**config.mk**
```make
export PLATFORM = ihp-sg13g2
export DESIGN_NAME = alu_step_ctrl
export DESIGN_NICKNAME = d
export VERILOG_FILES = /design/src/rtl/alu_step_pkg.sv /design/src/rtl/alu_step_ctrl_debounce.sv /design/src/rtl/alu_step_ctrl.sv
export SDC_FILE = /design/constraint.sdc
export NUM_CORES = 1
export LEC_CHECK = 0
export BUFFER_PORTS_ARGS = -buffer_cell sg13g2_buf_4
export CAP_MARGIN = 20
export CELL_PAD_IN_SITES_DETAIL_PLACEMENT = 1
export CELL_PAD_IN_SITES_GLOBAL_PLACEMENT = 2
export CORE_MARGIN = 22
export CORE_UTILIZATION = 32
export CTS_CLUSTER_SIZE = 8
export DETAILED_ROUTE_END_ITERATION = 16
export HOLD_SLACK_MARGIN = 0.03
export PLACE_DENSITY_LB_ADDON = 0.1
export SYNTH_ARGS = -nofsm -noshare
export SYNTH_HDL_FRONTEND = slang
export SYNTH_SLANG_ARGS = --single-unit
```
**constraint.sdc**
```tcl
create_clock -name clk -period 1.04 [get_ports clk]
set_input_delay 0.052 -clock clk [delete_from_list [all_inputs] [get_ports clk]]
set_output_delay 0.052 -clock clk [all_outputs]
set_load 0.01 [all_outputs]
```
**src/rtl/alu_step_pkg.sv**
```systemverilog
// Shared definitions for the single-button ALU step sequencer.
// Holds the FSM state codes, the flag bit positions and the default widths.
package alu_step_pkg;

   localparam int DW_DEF  = 32;
   localparam int OPW_DEF = 4;

   // Flag bit positions inside the 4-bit {ZF,SF,OF,CF} vector
   localparam int ZF = 3;
   localparam int SF = 2;
   localparam int OF = 1;
   localparam int CF = 0;

   typedef enum logic [2:0] {
      S_A    = 3'd0,
      S_B    = 3'd1,
      S_OP   = 3'd2,
      S_EXEC = 3'd3,
      S_DONE = 3'd4
   } state_e;

endpackage

```
**src/rtl/alu_step_ctrl_debounce.sv**
```systemverilog
// Button conditioner: 2-FF synchroniser, stability counter and a one-cycle
// pulse on each rising edge of the debounced level.
module btn_debounce #(
   parameter int DEB_CYCLES = 20000
) (
   input  logic clk,
   input  logic rst_n,
   input  logic btn_i,
   output logic pulse_o
);

   localparam int CW = (DEB_CYCLES > 2) ? $clog2(DEB_CYCLES) : 1;

   logic          sync1_q, sync2_q;
   logic          level_q, levelPrev_q;
   logic [CW-1:0] cnt_q;

   // The level flips only after DEB_CYCLES consecutive samples disagree with it
   always_ff @(posedge clk or negedge rst_n) begin
      if (!rst_n) begin
         sync1_q     <= 1'b0;
         sync2_q     <= 1'b0;
         level_q     <= 1'b0;
         levelPrev_q <= 1'b0;
         cnt_q       <= '0;
      end else begin
         sync1_q     <= btn_i;
         sync2_q     <= sync1_q;
         levelPrev_q <= level_q;
         if (sync2_q != level_q) begin
            if (cnt_q == CW'(DEB_CYCLES - 1)) begin
               level_q <= sync2_q;
               cnt_q   <= '0;
            end else begin
               cnt_q <= cnt_q + 1'b1;
            end
         end else begin
            cnt_q <= '0;
         end
      end
   end

   assign pulse_o = level_q & ~levelPrev_q;

endmodule

```
**src/rtl/alu_step_ctrl.sv**
```systemverilog
// Single STEP-button sequencer feeding the board ALU: capture A, B, opcode,
// execute, show. Define ALU_STEP_CHAIN_EN to chain the result back into A.
module alu_step_ctrl
   import alu_step_pkg::*;
#(
   parameter int DW         = DW_DEF,
   parameter int OPW        = OPW_DEF,
   parameter int DEB_CYCLES = 20000,
   parameter int SETTLE     = 1
) (
   input  logic           clk,
   input  logic           rst_n,
   input  logic           btn_step,
   input  logic           btn_clr,
   input  logic [DW-1:0]  sw,
   input  logic [DW-1:0]  alu_f_in,
   input  logic [3:0]     alu_flags_in,
   output logic [DW-1:0]  alu_a,
   output logic [DW-1:0]  alu_b,
   output logic [OPW-1:0] alu_op,
   output logic [DW-1:0]  result,
   output logic [3:0]     flags,
   output logic [2:0]     state,
   output logic [DW-1:0]  disp_data,
   output logic           done
);

   localparam int SCW = $clog2(SETTLE + 1);

   logic           step_p, clr_p;
   state_e         state_q, state_d;
   logic [DW-1:0]  a_q, a_d, b_q, b_d, res_q, res_d, disp_q, disp_d;
   logic [OPW-1:0] op_q, op_d;
   logic [3:0]     flags_q, flags_d;
   logic [SCW-1:0] settle_q, settle_d;

   btn_debounce #(.DEB_CYCLES(DEB_CYCLES)) u_step (
      .clk     (clk),
      .rst_n   (rst_n),
      .btn_i   (btn_step),
      .pulse_o (step_p)
   );

   btn_debounce #(.DEB_CYCLES(DEB_CYCLES)) u_clr (
      .clk     (clk),
      .rst_n   (rst_n),
      .btn_i   (btn_clr),
      .pulse_o (clr_p)
   );

   always_ff @(posedge clk or negedge rst_n) begin
      if (!rst_n) begin
         state_q  <= S_A;
         a_q      <= '0;
         b_q      <= '0;
         op_q     <= '0;
         res_q    <= '0;
         flags_q  <= '0;
         settle_q <= '0;
         disp_q   <= '0;
      end else begin
         state_q  <= state_d;
         a_q      <= a_d;
         b_q      <= b_d;
         op_q     <= op_d;
         res_q    <= res_d;
         flags_q  <= flags_d;
         settle_q <= settle_d;
         disp_q   <= disp_d;
      end
   end

   // CLEAR wins over STEP; EXEC ignores STEP until the ALU has settled
   always_comb begin
      state_d  = state_q;
      a_d      = a_q;
      b_d      = b_q;
      op_d     = op_q;
      res_d    = res_q;
      flags_d  = flags_q;
      settle_d = settle_q;
      if (clr_p) begin
         state_d  = S_A;
         a_d      = '0;
         b_d      = '0;
         op_d     = '0;
         res_d    = '0;
         flags_d  = '0;
         settle_d = '0;
      end else begin
         case (state_q)
            S_A: if (step_p) begin
               a_d     = sw;
               state_d = S_B;
            end
            S_B: if (step_p) begin
               b_d     = sw;
               state_d = S_OP;
            end
            S_OP: if (step_p) begin
               op_d     = sw[OPW-1:0];
               settle_d = SCW'(SETTLE);
               state_d  = S_EXEC;
            end
            S_EXEC: begin
               if (settle_q == '0) begin
                  res_d   = alu_f_in;
                  flags_d = alu_flags_in;
                  state_d = S_DONE;
               end else begin
                  settle_d = settle_q - 1'b1;
               end
            end
            S_DONE: if (step_p) begin
`ifdef ALU_STEP_CHAIN_EN
               a_d     = res_q;
               state_d = S_B;
`else
               state_d = S_A;
`endif
            end
            default: state_d = S_A;
         endcase
      end
   end

   always_comb begin
      disp_d = sw;
      case (state_q)
         S_EXEC:  disp_d = a_q;
         S_DONE:  disp_d = res_q;
         default: disp_d = sw;
      endcase
   end

   assign alu_a     = a_q;
   assign alu_b     = b_q;
   assign alu_op    = op_q;
   assign result    = res_q;
   assign flags     = flags_q;
   assign state     = state_q;
   assign disp_data = disp_q;
   assign done      = (state_q == S_DONE);

endmodule

```
# After elaboration in Yosys (flattened, before gate mapping)
# Cells that the tools add are included.
# totals
regBits	178
input_bits	72
out_inout_bits	140
elab_cells	84
# op_classes
addsub	3
n_eq_ne	14
n_mux	30
n_bitwise	4
n_reduce_logical	15
# ops
cell	n
32-bit 2-to-1 mux	8
32-bit case mux with 2 select lines	1
15-bit 2-to-1 mux	4
15-bit by 1-bit adder with 15-bit output, second input constant	2
15-bit == test, second input constant	2
4-bit 2-to-1 mux	6
3-bit 2-to-1 mux	6
3-bit case mux with 5 select lines	1
2-bit AND reduction	7
3-bit inequality test, second input constant	4
2-bit nonzero test	5
3-bit by 2-bit == test with 1-bit output, second input constant	2
5-bit AND reduction	1
3-bit by 1-bit == test with 1-bit output, second input constant	1
3-bit == test, second input constant	1
3-bit zero test	1
1-bit 2-to-1 mux	3
3-bit by 1-bit inequality test with 1-bit output, second input constant	1
3-bit nonzero test	1
1-bit AND	2
1-bit inequality test	2
2-bit inequality test, second input constant	1
1-bit NOT	2
1-bit case mux with 2 select lines	1
1-bit subtractor, second input constant	1

# Longest topological paths before layout
# Gate-level depths: netlist of run 1.
# logic_depth
depth_word	5
ltp_mapped	8
ltp_nobuf	4

# Hierarchy
# Synthesis of run 1 repeated with hierarchy kept, for this count alone.
# hier_totals
hier_cells	918
hier_area_um2	16124.5
# modules_own_cells
mod	instances	cells_per_inst	area_each_um2	seq_area_each_um2
alu_step_ctrl	1	754	12996.5	6858.4
btn_debounce	2	82	1564.0	930.8

# Least setup slack after synthesis of run 1
# OpenSTA, ideal clock, no wires.
# synth_timing
path_kind	register to register
start	register state_q[0] (netlist: state[0])
end	register a_q[10] (netlist: alu_a[10])
setup_ns	0.128
arrival_ns	0.877
setup_slack_ns	0.035
path_stages_with_launch	6
path_cell_list	dfrbpq_1 -> buf_8 -> nor4_2 -> buf_8 -> nand2_2 -> a21oi_2
# synth_via
elab_chain_len	3
# synth_rtl
element	line	rtl
start, declared	alu_step_ctrl.sv:31	state_e state_q, state_d;
start signal, assigned	alu_step_ctrl.sv:62	state_q <= state_d;
3-bit zero test	alu_step_ctrl.sv:91	case (state_q)
2-bit nonzero test (no line)	--	
2-bit AND reduction (no line)	--	
end signal, assigned	alu_step_ctrl.sv:54	a_q <= '0;
end signal, assigned	alu_step_ctrl.sv:63	a_q <= a_d;
end, declared	alu_step_ctrl.sv:32	logic [DW-1:0] a_q, a_d, b_q, b_d, res_q, res_d, disp_q, disp_d;
# Every way passes these cells.
# A chain may end at the register's enable or synchronous reset.

# Final worst setup path of run 1
# layout_timing
start	register state_q[1] (netlist: state[1])
end	register a_q[6] (netlist: alu_a[6])
# Same word-level chain as after synthesis.

==> reports/metrics.cfg, run 1 <==
[route]
drtIter0Drc = 244
drc = 0
wl_per_cell_um = 32.3
dr.pass1.iters = 4
vias = 7011
antenna_left = 0
wl_um = 40200
routed_via_density = 5.62

[logic_synthesis]
ys_seq_area_share_pct = 60.3
yosys.area_share.xor_xnor_pct = 3.01
synth_comb_area_leader = simple AND/OR/NAND/NOR gates
synthesis.nets = 869
synth_seq_cells = 178
synth-simple-area-share_pct = 17.8
syn_area_per_cell_um2 = 18.1
synth_area_mm2 = 0.0145
ys_warn_count = 1
muxShareOfSynthArea_pct = 0.389
synth_compound_gate_area_share_pct = 12.4
yosysUniqueCellTypes = 34
syn_inst = 797

[power]
p_seq_share_pct = 53.5
power_leakage_nw = 1530
totalPowerFinal_w = 0.0163
peakVddDrop_mv = 14.9
swShare_pct = 16.0
pwr-share-comb_pct = 4.1
powerDensity_mw_per_mm2 = 736
p_clk_share_pct = 42.3
switchingPower_w = 0.00261
power.internal_w = 0.0137

[sta]
hold_violations = 0
clock_skew_ns = 0.00655
fin_crit_sh_pct = 99.9
slew_violations = 0
slew_headroom_pct = 90.7
setup_violations = 0
period_minus_slack_ns = 1.04
rsz0062_at_grt = true
worst_slack_ns = 0.000684
drv_fanout = 1
worstMarginPinSlew_ns = 0.234
fin_setup_tns_ns = 0
max_freq_ghz = 0.962

[cts]
tritoncts = built
cts_sinks = 178
cts-htree-levels = 5
numCtsBuffers = 49
clk_path_buf_depth = 3
clk_pin_slew_ns = 0.03
clk_latency_ns = 0.37
cts-root-buf = buf_8

[global_route]
antenna_found_initial = 0
grt_max_degree = 17
grt_usage_pct = 8.08
grt_pass1_wl_um = 60300
grt_pass1_vias = 7842
overflow = 0

[worst_setup_path]
crit_required_ns = 1.30
path_max_fanout = 6
crit_type = flip-flop to flip-flop
worstSetupStartpointType = flip-flop
cp.arrival_ns = 1.30
endpoint_kind = flip-flop
r2r_cells = 6

[floorplanning]
dieArea_mm2 = 0.0658
chipHeight_um = 257
core-area_mm2 = 0.0449
die_w_um = 257
std_cell_rows = 56
ioPinCount = 212
start_util_pct = 32.2
tap_cells = 0

[status]
outcome = finished with violations
violations = fanout limit

[placed_design]
gp_congestion = 0.530
dp_hpwl_um = 30500
place.port_buffers = 211
place_ws_ns = -0.0818

[min_path]
hold_class = input pin to flip-flop
min_path_cells = 2

[layout]
drive_above_1_share_pct = 39.8
antennaDiodeCount = 0
area_delta_synth_final_pct = 53.6
fin_nets = 1307

[run]
maxCapViolations = 0

-- power groups by stage --
stage           logic, W  clock network, W  registers, W
2_1_floorplan  0.0000603                 0       0.00883
3_3_place_gp    0.000510                 0       0.00882
3_5_place_dp    0.000510                 0       0.00882
4_1_cts         0.000685           0.00700       0.00875
5_1_grt         0.000732           0.00733       0.00875
6_report        0.000678           0.00692       0.00875
-- state kept, by name, indices dropped and copies added, names as in the netlist --
register and count:
alu_a 32, alu_b 32, alu_op 4, disp_data 32, flags 4, result 32
settle_q 1, state 3, u_clr.cnt_q 15, u_clr.levelPrev_q 1, u_clr.level_q 1, u_clr.sync1_q 1
u_clr.sync2_q 1, u_step.cnt_q 15, u_step.levelPrev_q 1, u_step.level_q 1, u_step.sync1_q 1, u_step.sync2_q 1
-- synthesized netlist by cell type, drive strengths merged --
library cell / instances / area, µm²
a21o: 1 / 12.7
a21oi: 107 / 1130
a22oi: 32 / 347
and2: 1 / 9.07
and3: 2 / 25.4
and4: 2 / 29.0
buf: 62 / 660
dfrbpq: 178 / 8720
inv: 39 / 212
mux2: 3 / 56.2
nand2: 215 / 1670
nand2b: 7 / 68.9
nand3: 8 / 72.6
nand3b: 1 / 12.7
nand4: 8 / 87.1
nor2: 42 / 308
nor2b: 3 / 27.2
nor3: 8 / 72.6
nor4: 11 / 142
o21ai: 33 / 299
or2: 1 / 9.07
or3: 1 / 12.7
or4: 2 / 29.0
xnor2: 20 / 290
xor2: 10 / 145
-- cell families after synthesis --
kind of cell / Yosys count
multiplexers: 3
buffers and inverters: 101
AO/OA/AOI/OAI: 173
AND/OR/NAND/NOR: 312
flip-flops: 178
XOR/XNOR: 30
-- per-layer routing --
| metal | vias up | global-route usage (%) | routed length, µm |
|---|---|---|---|
| Metal1 | 3677 | - | - |
| Metal2 | 3314 | 20.4 | 22400 |
| Metal3 | 20 | 12.7 | 17600 |
| Metal4 | 0 | 0 | 176 |
| Metal5 | - | 0 | 0 |
-- path summary, 6_finish.rpt --
| path | start | endpoint | slack, ns |
|---|---|---|---|
| min in group asynchronous | rst_n | result[7] | 0.39 |
| max in group asynchronous | rst_n | u_clr.cnt_q[1] | 0.27 |
| min reg2reg | u_clr.sync1_q | u_clr.sync2_q | 0.20 |
| min | btn_step | u_step.sync1_q | 0.16 |
| max | state[1] | alu_a[6] | 0.0007 |
| max reg2reg | state[1] | alu_a[6] | 0.0007 |
-- layout make-up --
class / count / area [µm²]
repair buffers: 449 / 6440
clock buffers: 49 / 1500
fillers: 2863 / 22700
clock inverters: 14 / 76.2
flip-flops and latches: 178 / 8730
multi-input cells: 518 / 5230
inverters: 39 / 214
-- worst max-delay path, cell delays in order, from the launching register on --
cell,delay [ns]
dfrbpq_2,0.21
buf_2,0.10
or4_1,0.28
buf_8,0.12
buf_2,0.10
nand2_1,0.06
a21oi_2,0.06
-- cells in the final DEF (no fill, tap or decap), types with 7 or more instances in the layout --
cell and instances:
nand4_1 8, xnor2_1 20, dfrbpq_1 173, xor2_1 10, nor2_1 39, a22oi_1 32
o21ai_1 33, a21oi_1 54, buf_1 78, nand2_1 147, buf_2 36, nor3_1 7
nor4_2 9, nand3_1 8, dlygate4sd3_1 71, a21oi_2 53, buf_8 71, buf_16 23
buf_4 219, nand2_2 68, inv_1 52
-- per-stage QoR --
stage               instances  cell area (µm²)  hold slack (ns)  utilization, %
finish                   1247            22200            0.157            49.4
floorplan                 797            14500           0.0842               -
global placement         1090            18500            0.146            41.3
detailed placement       1090            18500            0.146            41.3
global route             1247            22200            0.125            49.4
CTS                      1231            21400            0.132            47.6
-- timing repair --
item | in CTS | in global routing
endpoints found under the setup margin | 64 | 135
endpoints found under the hold margin | 143 | 0
pin swaps | 2 | 45
setup buffers | 7 | 16
hold buffers | 71 | 0
resized for setup | 9 | 106
Note: power is estimated with default switching activity, not from simulation.
==> run 2, diff against run 1 <==
--- a/config.mk
+++ b/config.mk
@@ -9,10 +9,12 @@
 export CAP_MARGIN = 20
 export CELL_PAD_IN_SITES_DETAIL_PLACEMENT = 1
 export CELL_PAD_IN_SITES_GLOBAL_PLACEMENT = 2
+export CORE_ASPECT_RATIO = 2
 export CORE_MARGIN = 22
 export CORE_UTILIZATION = 32
 export CTS_CLUSTER_SIZE = 8
 export DETAILED_ROUTE_END_ITERATION = 16
+export GPL_ROUTABILITY_DRIVEN = 0
 export HOLD_SLACK_MARGIN = 0.03
 export PLACE_DENSITY_LB_ADDON = 0.1
 export SYNTH_ARGS = -nofsm -noshare
==> reports/metrics.cfg, run 2 (synthesized netlist as in run 1, its figures left out) <==
[cts]
cts_sinks = 178
cts-htree-levels = 5
cts-root-buf = buf_16
clk_pin_slew_ns = 0.02
clk_path_buf_depth = 3
numCtsBuffers = 49
clk_latency_ns = 0.29
tritoncts = built

[placed_design]
dp_hpwl_um = 31800
place.port_buffers = 211
place_ws_ns = -0.0329

[route]
vias = 6899
dr.pass1.iters = 4
antenna_left = 0
drc = 0
wl_per_cell_um = 32.6
routed_via_density = 5.53
wl_um = 40600
drtIter0Drc = 200

[power]
p_clk_share_pct = 50.2
totalPowerFinal_w = 0.0190
power.internal_w = 0.0160
pwr-share-comb_pct = 3.6
powerDensity_mw_per_mm2 = 822
switchingPower_w = 0.00297
peakVddDrop_mv = 23.7
power_leakage_nw = 1490
swShare_pct = 15.6
p_seq_share_pct = 46.2

[worst_setup_path]
crit_type = flip-flop to flip-flop
crit_required_ns = 1.20
r2r_slack_ns = 0.02
endpoint_kind = flip-flop
crit_path_start = u_step.level_q
worstSetupStartpointType = flip-flop
path_max_fanout = 5
r2r_cells = 7
timing.rr.end = alu_a[29]
r2r_start = u_step.level_q
cp.arrival_ns = 1.19

[sta]
slew_violations = 0
hold_violations = 0
drv_fanout = 1
period_minus_slack_ns = 1.02
slew_headroom_pct = 90.2
rsz0062_at_grt = true
clock_skew_ns = 0.00722
fin_setup_tns_ns = 0
max_freq_ghz = 0.976
fin_crit_sh_pct = 98.5
setup_violations = 0
worstMarginPinSlew_ns = 0.246
worst_slack_ns = 0.0156

[layout]
layout_commonest_cell = buf_4
fin_nets = 1307
antennaDiodeCount = 0
area_delta_synth_final_pct = 59.7
drive_above_1_share_pct = 39.5
layout_common_cells = buf_4, dfrbpq_1, nand2_1

[min_path]
min_path_cells = 0
hold_path.startpoint = u_step.sync1_q
hold_class = flip-flop to flip-flop
whs_endpoint = u_step.sync2_q

[global_route]
grt_pass1_vias = 7556
grt_max_degree = 17
grt_usage_pct = 8.11
overflow = 0
antenna_found_initial = 0
grt_pass1_wl_um = 59200

[floorplanning]
start_util_pct = 32.3
tap_cells = 0
ioPinCount = 212
core-area_mm2 = 0.0447
dieArea_mm2 = 0.0669
std_cell_rows = 79
die_w_um = 194
chipHeight_um = 345

[run]
maxCapViolations = 0

[status]
outcome = finished with violations
violations = fanout limit

run 2: changes by cell type in the layout (fill, tap and decap cells not counted), sizes merged:
cell and change:
dlygate4sd3 +1, buf -1
run 2: power by group through the flow:
stage,logic [W],registers [W],clock network (W)
2_1_floorplan,0.0000603,0.00883,0
3_3_place_gp,0.000513,0.00882,0
3_5_place_dp,0.000515,0.00882,0
4_1_cts,0.000689,0.00876,0.00961
5_1_grt,0.000737,0.00877,0.00994
6_report,0.000686,0.00877,0.00952
run 2: repair_timing:
action	in CTS	in global routing
setup endpoints to repair	58	129
hold buffers	71	1
endpoints found under the hold margin	142	2
pin swaps	2	35
resized for setup	16	98
setup buffers	3	11
run 2: final cells by class:
type | count | area (µm²)
clock buffers | 49 | 2220
inverters | 39 | 216
repair buffers | 449 | 6690
fillers | 2782 | 21600
clock inverters | 14 | 76.2
flip-flops and latches | 178 | 8730
multi-input cells | 518 | 5150
run 2: stage by stage:
stage	hold WS (ns)	std cells	instance area, µm²	utilization, %
floorplan	0.0842	797	14500	-
global placement	0.144	1098	18700	41.8
detailed placement	0.145	1098	18700	41.8
CTS	-0.0853	1235	22300	49.8
global route	0.188	1247	23100	51.6
finish	0.193	1247	23100	51.6
run 2: worst max-delay path by stage:
stage / depth (start not counted) / to / slack (ns)
floorplan: 5 / alu_a[10] / 0.04
global placement: 6 / result[3] / -0.03
detailed placement: 6 / result[7] / -0.03
CTS: 6 / alu_a[25] / -0.006
global route: 7 / alu_a[29] / -0.06
finish: 7 / alu_a[29] / 0.02
run 2: critical path, stage by stage (launching register included):
cell and delay, ns:
dfrbpq_1 0.17, buf_2 0.08, nand2b_2 0.07, nor4_2 0.21, buf_4 0.17, buf_1 0.09
nand2_2 0.05, a21oi_2 0.06
run 2: routing by layer:
layer	global-route usage, %	part of all wire [%]	vias up	wire, µm
Metal3	12.4	43	34	17400
Metal4	0	0.48	0	197
Metal5	0	0	-	0
Metal1	-	-	3677	-
Metal2	20.9	57	3188	23000
==> run 3, diff against run 2 <==
--- a/config.mk
+++ b/config.mk
@@ -11,12 +11,13 @@
 export CELL_PAD_IN_SITES_GLOBAL_PLACEMENT = 2
 export CORE_ASPECT_RATIO = 2
 export CORE_MARGIN = 22
-export CORE_UTILIZATION = 32
+export CORE_UTILIZATION = 33
 export CTS_CLUSTER_SIZE = 8
 export DETAILED_ROUTE_END_ITERATION = 16
 export GPL_ROUTABILITY_DRIVEN = 0
 export HOLD_SLACK_MARGIN = 0.03
-export PLACE_DENSITY_LB_ADDON = 0.1
+export PLACE_DENSITY = 0.85
 export SYNTH_ARGS = -nofsm -noshare
 export SYNTH_HDL_FRONTEND = slang
+export SYNTH_HIERARCHICAL = 1
 export SYNTH_SLANG_ARGS = --single-unit
==> reports/metrics.cfg, run 3 <==
[status]
outcome = finished with violations
violations = fanout limit, setup timing

[logic_synthesis]
yosysUniqueCellTypes = 35
syn_inst = 918
yosys.area.top_type = dfrbpq_1
ys_warn_count = 5
yosys.area_share.xor_xnor_pct = 2.70
yosys.area.top_type_share_pct = 54.1
synthesis.nets = 990
synth_area_mm2 = 0.0161
yosysMostFrequentCell = dfrbpq_1
ys_seq_area_share_pct = 54.1
synth_flop_cell = dfrbpq_1
synthTopCellsByCount = dfrbpq_1, o21ai_1, inv_1
synth_compound_gate_area_share_pct = 13.6
syn_area_per_cell_um2 = 17.6
synth_comb_area_leader = simple AND/OR/NAND/NOR gates
synth-simple-area-share_pct = 15.1
synth_seq_cells = 178
muxShareOfSynthArea_pct = 3.83
synth.area.top_cells = dfrbpq_1, o21ai_1, nand3_1, mux2_1, inv_1

[global_route]
grt_usage_pct = 8.59
antenna_found_initial = 0
grt_max_degree = 17
overflow = 0
grt_pass1_wl_um = 67700
grt_pass1_vias = 8773

[sta]
setup_violations = 5
slew_headroom_pct = 90.5
worstMarginPinSlew_ns = 0.237
period_minus_slack_ns = 1.06
hold_violations = 0
fin_crit_sh_pct = 102
worst_slack_ns = -0.0224
drv_fanout = 1
rsz0062_at_grt = true
slew_violations = 0
max_freq_ghz = 0.941
clock_skew_ns = 0.0110

[floorplanning]
dieArea_mm2 = 0.0714
core-area_mm2 = 0.0484
tap_cells = 0
start_util_pct = 33.3
ioPinCount = 212
chipHeight_um = 357
std_cell_rows = 82
die_w_um = 200

[run]
maxCapViolations = 0

[worst_setup_path]
worstSetupStartpointType = flip-flop
path_max_fanout = 7
crit_required_ns = 1.20
endpoint_kind = flip-flop
crit_type = flip-flop to flip-flop
cp.arrival_ns = 1.22

[layout]
area_delta_synth_final_pct = 52.0
layout_common_cells = buf_4, dfrbpq_1, o21ai_1
fin_area_mm2 = 0.0245
antennaDiodeCount = 0
drive_above_1_share_pct = 30.4
layout_commonest_cell = buf_4
fillers = 3117
fin_nets = 1473

[power]
power.internal_w = 0.0160
pwr-share-comb_pct = 3.8
power_leakage_nw = 1600
p_seq_share_pct = 46.1
switchingPower_w = 0.00300
swShare_pct = 15.8
p_clk_share_pct = 50.1
peakVddDrop_mv = 12.2
powerDensity_mw_per_mm2 = 777

[placed_design]
placed_area_mm2 = 0.0200
place_ws_ns = -0.101
dp_hpwl_um = 35800
place.port_buffers = 211

[route]
drtIter0Drc = 436
routed_via_density = 5.89
dr.pass1.iters = 5
vias = 8318
wl_per_cell_um = 32.6
drc = 0
antenna_left = 0
wl_um = 46100

[cts]
clk_path_buf_depth = 3
clk_latency_ns = 0.30
cts_sinks = 178
numCtsBuffers = 49
tritoncts = built
cts-root-buf = buf_16
clk_pin_slew_ns = 0.02
cts-htree-levels = 5

[min_path]
hold_class = input pin to async pin

run 3: path summary, 6_finish.rpt:
| path | from | endpoint | slack (ns) | cells after the start |
|---|---|---|---|---|
| worst max-delay path | u_clr/level_q | alu_a[9] | -0.02 | 7 |
| worst max register to register | u_clr/level_q | alu_a[9] | -0.02 | 7 |
| worst min-delay path | rst_n | alu_b[21] | 0.12 | 2 |
| min in group clk | u_step/sync1_q | u_step/sync2_q | 0.19 | 0 |
| max in group asynchronous | rst_n | alu_a[0] | 0.54 | 3 |
| worst min register to register | u_step/sync1_q | u_step/sync2_q | 0.19 | 0 |
run 3: timing repair:
action | in CTS | in global routing
setup buffers | 12 | 24
pin swaps | 8 | 55
hold buffers | 70 | 0
endpoints found under the setup margin | 128 | 145
gates resized for setup | 32 | 82
endpoints found under the hold margin | 138 | 0
run 3: kinds of logic (layout without fill, tap and decap cells):
logic type	Yosys count	in the layout
AND/OR/NAND/NOR	276	276
AO/OA/AOI/OAI	221	221
buffers and inverters	179	674
flip-flops	178	178
multiplexers	34	34
XOR/XNOR	30	30
run 3: power groups by stage:
stage	combinational [W]	sequential, W	clock (W)
global route	0.000779	0.00877	0.00992
floorplan	0.000115	0.00883	0
CTS	0.000723	0.00877	0.00962
global placement	0.000542	0.00882	0
detailed placement	0.000553	0.00882	0
finish	0.000721	0.00877	0.00954
run 3: cell type report:
class	instances	area [µm²]	share of cell area, %
Timing Repair Buffer	510	7110	29.0
Multi-Input combinational cell	561	5780	23.6
Sequential cell	178	8740	35.7
Inverter	101	579	2.36
Clock inverter	14	76.2	0.311
Clock buffer	49	2220	9.07
run 3: per-layer routing:
metal	vias up	track usage, %	part of all wire [%]	wire (µm)
Metal5	-	0	0.013	6
Metal2	3918	23.1	58	26700
Metal4	2	0	1.9	896
Metal1	4261	-	-	-
Metal3	137	12.3	40	18500
run 3: metrics by stage:
stage               total power [W]  instances  TNS [ns]  hold slack, ns  util (%)
floorplan                   0.00894        918         0          0.0842         -
global placement            0.00936       1247     -3.09           0.146      41.4
detailed placement          0.00937       1247     -5.89           0.146      41.4
CTS                          0.0191       1392   -0.0329          0.0920      49.2
global route                 0.0195       1413     -2.66           0.100      50.7
finish                       0.0190       1413   -0.0405           0.117      50.7
run 3: critical path, stage by stage (launching register included):
cell      delay, ns
dfrbpq_1       0.18
nor2b_2        0.10
buf_8          0.09
nor4_2         0.16
buf_4          0.18
buf_8          0.09
nand3_1        0.07
o21ai_1        0.06
